[config.mk]
export PLATFORM = ihp-sg13g2
export DESIGN_NAME = oam_dma_arbiter_flat
export DESIGN_NICKNAME = d
export VERILOG_FILES = /design/src/rtl/gbc_dma_pkg.sv /design/src/rtl/oam_dma_arbiter_if.sv /design/src/rtl/oam_dma_seq.sv /design/src/rtl/oam_dma_arbiter.sv /design/src/flat_wrapper.sv
export SDC_FILE = /design/constraint.sdc
export NUM_CORES = 1
export LEC_CHECK = 0
export BUFFER_PORTS_ARGS = -buffer_cell sg13g2_buf_2
export CORE_UTILIZATION = 57
export CTS_CLUSTER_SIZE = 7
export DETAILED_ROUTE_END_ITERATION = 6
export PLACE_DENSITY = 0.91
export SETUP_SLACK_MARGIN = 0.05
export SLEW_MARGIN = 20
export SYNTH_ARGS = -nofsm -noshare
export SYNTH_HDL_FRONTEND = slang
export SYNTH_SLANG_ARGS = --single-unit
[constraint.sdc]
create_clock -name clock -period 3.1 [get_ports clock]
set_clock_uncertainty 0.1 [all_clocks]
set_input_delay 0.155 -clock clock [delete_from_list [all_inputs] [get_ports clock]]
set_output_delay 0.155 -clock clock [all_outputs]
set_load 0.01 [all_outputs]
[src/rtl/gbc_dma_pkg.sv]
// Shared types and default constants for the OAM block-copy DMA arbiter.
package gbc_dma_pkg;

  typedef enum logic [1:0] {
    StIdle,
    StRead,
    StWrite
  } dma_state_e;

  localparam int unsigned DefLen     = 160;
  localparam logic [15:0] DefDst     = 16'hFE00;
  localparam logic [15:0] DefRegAddr = 16'hFF46;

endpackage

[src/rtl/oam_dma_arbiter_if.sv]
// CPU-side and memory-side bus of the DMA arbiter.
// master: the arbiter itself; slave: the CPU and memory it sits between.
interface oam_dma_arbiter_if;

  logic [15:0] cpu_addr;
  logic        cpu_we;
  logic        cpu_re;
  logic [7:0]  cpu_wdata;
  logic [7:0]  cpu_rdata;
  logic        cpu_wait;

  logic [15:0] mem_addr;
  logic        mem_we;
  logic        mem_re;
  logic [7:0]  mem_wdata;
  logic [7:0]  mem_rdata;

  modport master (
    input  cpu_addr, cpu_we, cpu_re, cpu_wdata, mem_rdata,
    output cpu_rdata, cpu_wait, mem_addr, mem_we, mem_re, mem_wdata
  );

  modport slave (
    output cpu_addr, cpu_we, cpu_re, cpu_wdata, mem_rdata,
    input  cpu_rdata, cpu_wait, mem_addr, mem_we, mem_re, mem_wdata
  );

endinterface

[src/rtl/oam_dma_seq.sv]
// Block-copy sequencer: read source byte, write destination byte, LEN times.
// OAM_DMA_RESTART_EN: a trigger while busy restarts the copy from the new page.
module oam_dma_seq
  import gbc_dma_pkg::*;
#(
  parameter int unsigned LEN = DefLen,
  parameter logic [15:0] DST = DefDst
) (
  input  logic        clock,
  input  logic        reset,
  input  logic        trig,
  input  logic [7:0]  trig_page,
  input  logic [7:0]  mem_rdata,
  output logic        busy,
  output logic [7:0]  page,
  output logic [15:0] dma_addr,
  output logic        dma_we,
  output logic        dma_re,
  output logic [7:0]  dma_wdata
);

  localparam logic [8:0] LastIdx = 9'(LEN - 1);

  dma_state_e state_q, state_d;
  logic [7:0] page_q, page_d;
  logic [7:0] buf_q, buf_d;
  logic [8:0] cnt_q, cnt_d;
  logic       trig_ok;

`ifdef OAM_DMA_RESTART_EN
  assign trig_ok = trig;
`else
  assign trig_ok = trig && (state_q == StIdle);
`endif

  always_ff @(posedge clock) begin
    if (reset) begin
      state_q <= StIdle;
      page_q  <= '0;
      buf_q   <= '0;
      cnt_q   <= '0;
    end else begin
      state_q <= state_d;
      page_q  <= page_d;
      buf_q   <= buf_d;
      cnt_q   <= cnt_d;
    end
  end

  always_comb begin
    state_d   = state_q;
    page_d    = page_q;
    buf_d     = buf_q;
    cnt_d     = cnt_q;
    dma_addr  = '0;
    dma_we    = 1'b0;
    dma_re    = 1'b0;
    dma_wdata = '0;
    unique case (state_q)
      StIdle: ;
      StRead: begin
        dma_addr = {page_q, cnt_q[7:0]};
        dma_re   = 1'b1;
        buf_d    = mem_rdata;
        state_d  = StWrite;
      end
      StWrite: begin
        // 16-bit sum wraps past FFFF by construction
        dma_addr  = DST + {7'b0, cnt_q};
        dma_we    = 1'b1;
        dma_wdata = buf_q;
        if (cnt_q == LastIdx) begin
          state_d = StIdle;
        end else begin
          cnt_d   = cnt_q + 9'd1;
          state_d = StRead;
        end
      end
      default: state_d = StIdle;
    endcase
    if (trig_ok) begin
      page_d  = trig_page;
      cnt_d   = '0;
      state_d = StRead;
    end
  end

  assign busy = (state_q != StIdle);
  assign page = page_q;

endmodule

[src/rtl/oam_dma_arbiter.sv]
// Shares a single-port byte memory between the CPU and the OAM block-copy DMA.
// Build option OAM_DMA_RESTART_EN (see oam_dma_seq) controls re-trigger while busy.
module oam_dma_arbiter
  import gbc_dma_pkg::*;
#(
  parameter int unsigned LEN      = DefLen,
  parameter logic [15:0] DST      = DefDst,
  parameter logic [15:0] REG_ADDR = DefRegAddr
) (
  input  logic                      clock,
  input  logic                      reset,
  oam_dma_arbiter_if.master         bus,
  output logic                      dma_busy
);

  logic        reg_hit;
  logic [7:0]  page;
  logic [15:0] dma_addr;
  logic        dma_we;
  logic        dma_re;
  logic [7:0]  dma_wdata;

  assign reg_hit = (bus.cpu_addr == REG_ADDR);

  oam_dma_seq #(
    .LEN (LEN),
    .DST (DST)
  ) u_seq (
    .clock     (clock),
    .reset     (reset),
    .trig      (reg_hit && bus.cpu_we),
    .trig_page (bus.cpu_wdata),
    .mem_rdata (bus.mem_rdata),
    .busy      (dma_busy),
    .page      (page),
    .dma_addr  (dma_addr),
    .dma_we    (dma_we),
    .dma_re    (dma_re),
    .dma_wdata (dma_wdata)
  );

  always_comb begin
    bus.mem_addr  = bus.cpu_addr;
    bus.mem_we    = 1'b0;
    bus.mem_re    = 1'b0;
    bus.mem_wdata = '0;
    bus.cpu_rdata = '0;
    bus.cpu_wait  = 1'b0;

    // Memory side: DMA owns the bus while busy; register accesses never reach memory.
    if (dma_busy) begin
      bus.mem_addr  = dma_addr;
      bus.mem_we    = dma_we;
      bus.mem_re    = dma_re;
      bus.mem_wdata = dma_wdata;
    end else if (!reg_hit) begin
      bus.mem_we    = bus.cpu_we;
      bus.mem_re    = bus.cpu_re;
      bus.mem_wdata = bus.cpu_we ? bus.cpu_wdata : 8'h00;
    end

    // CPU side: register is always serviced; memory accesses stall while busy.
    if (reg_hit) begin
      bus.cpu_rdata = bus.cpu_re ? page : 8'h00;
    end else if (dma_busy) begin
      bus.cpu_wait = bus.cpu_we || bus.cpu_re;
    end else begin
      bus.cpu_rdata = bus.cpu_re ? bus.mem_rdata : 8'h00;
    end
  end

endmodule

[src/flat_wrapper.sv]
// flat-port wrapper written by rule: the top's interface ports become plain ports
module oam_dma_arbiter_flat import gbc_dma_pkg::*;
#(
  parameter int unsigned LEN      = DefLen,
  parameter logic [15:0] DST      = DefDst,
  parameter logic [15:0] REG_ADDR = DefRegAddr
)
  (clock, reset, dma_busy, bus_cpu_addr, bus_cpu_we, bus_cpu_re, bus_cpu_wdata, bus_mem_rdata, bus_cpu_rdata, bus_cpu_wait, bus_mem_addr, bus_mem_we, bus_mem_re, bus_mem_wdata);
  oam_dma_arbiter_if bus_i ();
  input  logic clock;
  input  logic reset;
  output logic dma_busy;
  input wire logic [$bits(bus_i.cpu_addr)-1:0] bus_cpu_addr;
  input wire logic [$bits(bus_i.cpu_we)-1:0] bus_cpu_we;
  input wire logic [$bits(bus_i.cpu_re)-1:0] bus_cpu_re;
  input wire logic [$bits(bus_i.cpu_wdata)-1:0] bus_cpu_wdata;
  input wire logic [$bits(bus_i.mem_rdata)-1:0] bus_mem_rdata;
  output wire logic [$bits(bus_i.cpu_rdata)-1:0] bus_cpu_rdata;
  output wire logic [$bits(bus_i.cpu_wait)-1:0] bus_cpu_wait;
  output wire logic [$bits(bus_i.mem_addr)-1:0] bus_mem_addr;
  output wire logic [$bits(bus_i.mem_we)-1:0] bus_mem_we;
  output wire logic [$bits(bus_i.mem_re)-1:0] bus_mem_re;
  output wire logic [$bits(bus_i.mem_wdata)-1:0] bus_mem_wdata;
  assign bus_i.cpu_addr = bus_cpu_addr;
  assign bus_i.cpu_we = bus_cpu_we;
  assign bus_i.cpu_re = bus_cpu_re;
  assign bus_i.cpu_wdata = bus_cpu_wdata;
  assign bus_i.mem_rdata = bus_mem_rdata;
  assign bus_cpu_rdata = bus_i.cpu_rdata;
  assign bus_cpu_wait = bus_i.cpu_wait;
  assign bus_mem_addr = bus_i.mem_addr;
  assign bus_mem_we = bus_i.mem_we;
  assign bus_mem_re = bus_i.mem_re;
  assign bus_mem_wdata = bus_i.mem_wdata;
  oam_dma_arbiter #(.LEN(LEN), .DST(DST), .REG_ADDR(REG_ADDR)) u_core (.clock(clock), .reset(reset), .bus(bus_i), .dma_busy(dma_busy));
endmodule
==> results.py, run 1 <==
metrics = {
    "timing": {
        "rsz0062_at_grt": "false",
        "tns_ns": 0,
        "fmax_mhz": 573,
        "tightestPinTransition_ns": 0.402,
        "drv_slew": 0,
        "final_period_minus_worst_setup_slack_ns": 1.74,
        "max_slew_margin": 0.840,
        "final.period_utilization": 0.563,
        "setup_viol_count_final": 0,
        "drv_fanout": 0,
        "hold_viol_final": 0,
        "hold_ws_ns": 0.0410,
    },
    "layout": {
        "areaGrowthSynthToFinish_pct": 26.4,
        "multi_input_area_um2": 1960,
        "antenna_cells": 0,
        "layout.cells.non_filler": 389,
        "drive_gt1_frac": 0.198,
        "seqCellArea_um2": 1320,
        "nets": 426,
        "post-route-util": 0.755,
        "fillers": 301,
    },
    "synthesis": {
        "synth.top_cell.area_share": 0.372,
        "yosysTopAreaCell": "dfrbpq_1",
        "synthTopCellsByArea": "dfrbpq_1, o21ai_1, nand2_1, a21oi_1, nor2_1",
        "yosysWarnings": 1,
        "synth-seq-cells": 27,
        "syn_inst": 280,
        "yosysUniqueCellTypes": 23,
        "syn_area_per_cell_um2": 12.7,
        "ys_seq_area_frac": 0.372,
        "netlist_area_um2": 3560,
    },
    "critical_path": {
        "rrSetupSlack_ns": 1.58,
        "path_class": "flip-flop to output port",
        "crit_arrival_ns": 1.49,
        "worstPathRequired_ns": 2.84,
        "r2r-end": "u_core.u_seq.page[7]",
        "crit_path_end_kind": "output port",
        "critical_path.max_fanout": 8,
        "worstRegToRegCells": 6,
        "cp-start-kind": "flip-flop",
        "timing.rr.start": "u_core.u_seq.state_q[0]",
    },
    "floorplanning": {
        "dieArea_um2": 13000,
        "nWellTaps": 0,
        "fp.coreArea_um2": 5950,
        "start_util": 0.598,
        "fp.dieH_um": 114,
        "row_count": 20,
        "die_width_um": 114,
        "io_pins": 72,
    },
    "flow_run": {
        "maxCapViolations": 0,
    },
    "grt": {
        "grt_pass1_wl_um": 13800,
        "track_usage": 0.0960,
        "antenna_found_initial": 0,
        "grt.overflow.total": 0,
        "grt_pass1_vias": 2250,
        "grt_max_degree": 9,
    },
    "min_path": {
        "worstHoldPathCells": 3,
        "hold_path.class": "primary input to flip-flop",
        "worstHoldStart": "bus_mem_rdata[5]",
        "min_to": "u_core.u_seq.buf_q[5]",
    },
    "clock_tree": {
        "ctsResizeCount": 0,
        "clock_path_buffers": 2,
        "cts_setup_buffers": 0,
        "cts_tree": "done",
        "cts.sinks": 27,
        "numCtsBuffers": 5,
        "hold_buffers": 0,
        "path_clk_slew_ns": 0.05,
        "clk_latency_ns": 0.20,
        "root_buffer": "buf_4",
        "cts-htree-levels": 2,
    },
    "detailed_routing": {
        "drtAntennaViolNets": 0,
        "dr.pass1.iters": 4,
        "wl_per_cell_um": 22.9,
        "via_per_inst": 5.81,
        "wirelength_um": 8890,
        "drt_iter0_markers": 184,
        "via_count": 2259,
        "drc": 0,
    },
    "power_and_ir_drop": {
        "p_sw_mw": 0.119,
        "sw_frac_of_total": 0.174,
        "p_int_mw": 0.564,
        "p_clk_frac": 0.202,
        "ir_drop_mv": 1.62,
        "p_total_mw": 0.683,
        "cellPowerDensity_nw_per_um2": 152,
        "pwr-share-comb": 0.111,
        "leakage_nw": 111,
        "seq_power_share": 0.687,
    },
    "placement": {
        "routabilityCongestion": 0.513,
        "place_inst": 383,
        "dp_hpwl_um": 7570,
        "portBuffers": 71,
    },
    "status": {
        "run_status": "completed",
    },
}
cells by family after synthesis:
| kind of cell | synth area share |
|---|---|
| and+or+nand+nor | 0.305 |
| buffers and inverters | 0.0750 |
| muxes | 0.0459 |
| AOI/OAI and AO/OA | 0.188 |
| other | 0.00204 |
| DFF | 0.372 |
| xor gates and xnor gates | 0.0122 |
worst max path at each step:
stage	startpoint	to	depth (start not counted)	slack (ns)
2_1_floorplan	bus_cpu_addr[8]	u_core.u_seq.page[6]	5	1.75
3_3_place_gp	bus_cpu_addr[8]	bus_mem_wdata[6]	7	1.59
3_5_place_dp	u_core.u_seq.state_q[1]	bus_mem_wdata[5]	7	1.57
4_1_cts	u_core.u_seq.state_q[1]	bus_mem_wdata[5]	7	1.34
5_1_grt	u_core.u_seq.state_q[1]	bus_mem_wdata[5]	7	1.21
6_report	u_core.u_seq.state_q[1]	bus_mem_wdata[5]	7	1.36
metal layers:
metal	global-route usage	routed length, um	part of all wire
Metal2	0.241	4420	0.50
Metal3	0.153	3950	0.44
Metal4	0.000370	519	0.058
Metal5	0	0	0
synthesized netlist by cell type:
| cell | instances |
|---|---|
| nor4_1 | 12 |
| nand2b_1 | 9 |
| or4_1 | 1 |
| and2_1 | 16 |
| o21ai_1 | 43 |
| or2_1 | 1 |
| nand2_1 | 37 |
| nor2_1 | 25 |
| a221oi_1 | 1 |
| nor3_1 | 9 |
| or3_1 | 1 |
| nor4_2 | 1 |
| nand3_1 | 11 |
| buf_8 | 1 |
| xnor2_1 | 3 |
| inv_1 | 22 |
| nand4_1 | 1 |
| dfrbpq_1 | 27 |
| buf_1 | 17 |
| nor2b_1 | 3 |
| mux2_1 | 9 |
| tiehi | 1 |
| a21oi_1 | 29 |
cell type report:
class	instances	area share
Multi-Input combinational cell	212	0.436
Timing Repair Buffer	95	0.182
Clock buffer	5	0.0161
Inverter	22	0.0266
Sequential cell	27	0.294
Tie cell	27	0.0436
Clock inverter	1	0.00121
per-stage QoR:
stage / cell area, um^2 / setup slack, ns
floorplan: 3740 / 1.75
global placement: 4420 / 1.59
detailed placement: 4420 / 1.57
CTS: 4490 / 1.34
global route: 4490 / 1.21
finish: 4490 / 1.36
flip-flops by register name, summed over array words and instances (netlist names):
name / cells
u_core.u_seq.buf_q: 8
u_core.u_seq.cnt_q: 9
u_core.u_seq.page: 8
u_core.u_seq.state_q: 2
cells in the final DEF, fill, tap and decap left out:
master	n
a21oi_1	29
a221oi_1	1
and2_1	16
buf_1	24
buf_2	71
buf_4	5
dfrbpq_1	27
inv_1	23
mux2_1	9
nand2_1	37
nand2b_1	9
nand3_1	11
nand4_1	1
nor2_1	25
nor2b_1	3
nor3_1	9
nor4_1	12
nor4_2	1
o21ai_1	43
or2_1	1
or3_1	1
or4_1	1
tiehi	27
xnor2_1	3
critical path, cell delays in order, from the launching register on:
cell and delay [ns]:
dfrbpq_1 0.23, buf_1 0.13, nor2b_1 0.24, buf_1 0.22, buf_1 0.20, nand2_1 0.09
o21ai_1 0.06, buf_2 0.12
power by group through the flow:
stage / Sequential [mW] / Combinational [mW] / Clock [mW]
after floorplan: 0.476 / 0.0328 / 0
after CTS: 0.469 / 0.0751 / 0.141
after detailed placement: 0.476 / 0.0749 / 0
after global routing: 0.468 / 0.0837 / 0.153
after global placement: 0.476 / 0.0740 / 0
final: 0.469 / 0.0758 / 0.138
Note: power is estimated with default switching activity, not from simulation.
==> run 2, diff against run 1 <==
--- a/config.mk
+++ b/config.mk
@@ -6,10 +6,10 @@
 export NUM_CORES = 1
 export LEC_CHECK = 0
 export BUFFER_PORTS_ARGS = -buffer_cell sg13g2_buf_2
-export CORE_UTILIZATION = 57
+export CORE_UTILIZATION = 48
 export CTS_CLUSTER_SIZE = 7
 export DETAILED_ROUTE_END_ITERATION = 6
-export PLACE_DENSITY = 0.91
+export PLACE_DENSITY = 0.82
 export SETUP_SLACK_MARGIN = 0.05
 export SLEW_MARGIN = 20
 export SYNTH_ARGS = -nofsm -noshare
==> constraint.sdc (replaced) <==
create_clock -name clock -period 1.6 [get_ports clock]
set_clock_uncertainty 0.1 [all_clocks]
set_input_delay 0.08 -clock clock [delete_from_list [all_inputs] [get_ports clock]]
set_output_delay 0.08 -clock clock [all_outputs]
set_load 0.01 [all_outputs]
==> run 2 against run 1 <==
  * Sequential cell count unchanged
  * Largest cell class unchanged
  * Die area rose by 13%
  * Register-to-register slack got worse by 1.4 ns
  * First-iteration DRC count is 36% lower
  * Sequential power up 94%
  * Worst setup slack got worse by 1.1 ns
==> results.py, run 2 (same netlist as run 1, synthesis figures left out) <==
metrics = {
    "clock_tree": {
        "root_buffer": "buf_4",
        "ctsResizeCount": 0,
        "numCtsBuffers": 5,
        "cts.sinks": 27,
        "cts_setup_buffers": 0,
        "hold_buffers": 8,
        "clock_path_buffers": 2,
        "path_clk_slew_ns": 0.05,
        "cts_tree": "done",
        "cts-htree-levels": 2,
        "clk_latency_ns": 0.19,
    },
    "timing": {
        "hold_viol_final": 0,
        "setup_ws_ns": 0.226,
        "fmax_mhz": 728,
        "drv_slew": 0,
        "final.period_utilization": 0.859,
        "tns_ns": 0,
        "max_slew_margin": 0.869,
        "final_period_minus_worst_setup_slack_ns": 1.37,
        "drv_fanout": 0,
        "tightestPinTransition_ns": 0.329,
        "rsz0062_at_grt": "false",
        "setup_viol_count_final": 0,
        "hold_ws_ns": 0.0628,
    },
    "grt": {
        "grt_pass1_vias": 2336,
        "antenna_found_initial": 0,
        "grt_pass1_wl_um": 14100,
        "track_usage": 0.0855,
        "grt.overflow.total": 0,
        "grt_max_degree": 9,
    },
    "layout": {
        "layout.cells.most_common": "buf_2",
        "nets": 439,
        "drive_gt1_frac": 0.197,
        "final_cell_mix": "buf_2, o21ai_1, nand2_1, a21oi_1",
        "antenna_cells": 0,
        "fin_area_um2": 4670,
        "largest_reg_flops": 9,
        "fillers": 400,
        "areaGrowthSynthToFinish_pct": 31.3,
        "multi_input_area_um2": 1960,
        "regMostFlops": "u_core.u_seq.cnt_q",
        "seqCellArea_um2": 1320,
    },
    "power_and_ir_drop": {
        "cellPowerDensity_nw_per_um2": 285,
        "p_int_mw": 1.10,
        "seq_power_share": 0.683,
        "pwr-share-comb": 0.119,
        "p_clk_frac": 0.198,
        "p_sw_mw": 0.228,
        "ir_drop_mv": 3.75,
        "p_total_mw": 1.33,
        "sw_frac_of_total": 0.171,
        "leakage_nw": 170,
    },
    "detailed_routing": {
        "via_per_inst": 5.63,
        "drt_iter0_markers": 118,
        "dr.pass1.iters": 4,
        "via_count": 2264,
        "wl_per_cell_um": 22.6,
        "drc": 0,
        "drtAntennaViolNets": 0,
        "wirelength_um": 9090,
    },
    "placement": {
        "dp_hpwl_um": 7380,
        "dpl-instance-area_um2": 4460,
        "place_ws_ns": 0.225,
        "portBuffers": 71,
        "routabilityCongestion": 0.513,
    },
    "floorplanning": {
        "io_pins": 72,
        "nWellTaps": 0,
        "dieArea_um2": 14700,
        "row_count": 22,
        "fp.coreArea_um2": 7110,
        "start_util": 0.501,
        "die_width_um": 121,
        "fp.dieH_um": 121,
    },
    "critical_path": {
        "critical_path.max_fanout": 7,
        "crit_path_end_kind": "output port",
        "cp-start-kind": "flip-flop",
        "worstPathRequired_ns": 1.42,
        "crit_arrival_ns": 1.19,
        "path_class": "flip-flop to output port",
    },
    "status": {
        "run_status": "completed",
    },
    "min_path": {
        "hold_path.class": "primary input to flip-flop",
    },
    "flow_run": {
        "maxCapViolations": 0,
    },
}
==> run 2: cell count changes in the layout (fill, tap and decap cells not counted), sizes merged <==
cell / delta
dlygate4sd3: +8
buf: +5
==> run 2: metrics by stage <==
stage                      util  std cells
after detailed placement  0.628        388
after CTS                 0.657        402
after global routing      0.657        402
after floorplan               -        306
after global placement    0.628        388
final                     0.657        402
==> run 2: path summary, 6_finish.rpt <==
path                           endpoint  slack [ns]  depth (start not counted)                     from
setup / recovery       bus_mem_wdata[0]        0.23                          6  u_core.u_seq.state_q[0]
hold / removal     u_core.u_seq.page[2]        0.06                          3                    reset
setup reg to reg  u_core.u_seq.cnt_q[5]        0.23                          5  u_core.u_seq.state_q[1]
hold reg to reg   u_core.u_seq.buf_q[6]        0.20                          2    u_core.u_seq.buf_q[6]
==> run 2: layout make-up <==
cell class,instances,share of cell area
Multi-Input combinational cell,212,0.420
Sequential cell,27,0.283
Timing Repair Buffer,108,0.213
Tie cell,27,0.0420
Inverter,22,0.0256
Clock buffer,5,0.0155
Clock inverter,1,0.00117
==> run 2: metal layers <==
layer	GRT usage	vias up	routed length [um]
Metal1	-	1183	-
Metal2	0.211	1005	4650
Metal3	0.139	72	4040
Metal4	0	4	372
Metal5	0	-	34
==> run 2: power by group through the flow <==
stage	clock, mW	sequential (mW)	combinational (mW)
6_report	0.264	0.908	0.158
3_3_place_gp	0	0.922	0.144
2_1_floorplan	0	0.922	0.0636
4_1_cts	0.268	0.908	0.157
3_5_place_dp	0	0.922	0.145
5_1_grt	0.289	0.907	0.175
==> run 2: worst max-delay path, cell delays in order, from the launching register on <==
cell and delay [ns]:
dfrbpq_1 0.23, nor2_1 0.14, and2_1 0.14, o21ai_1 0.08, buf_1 0.14, o21ai_1 0.14
buf_2 0.12
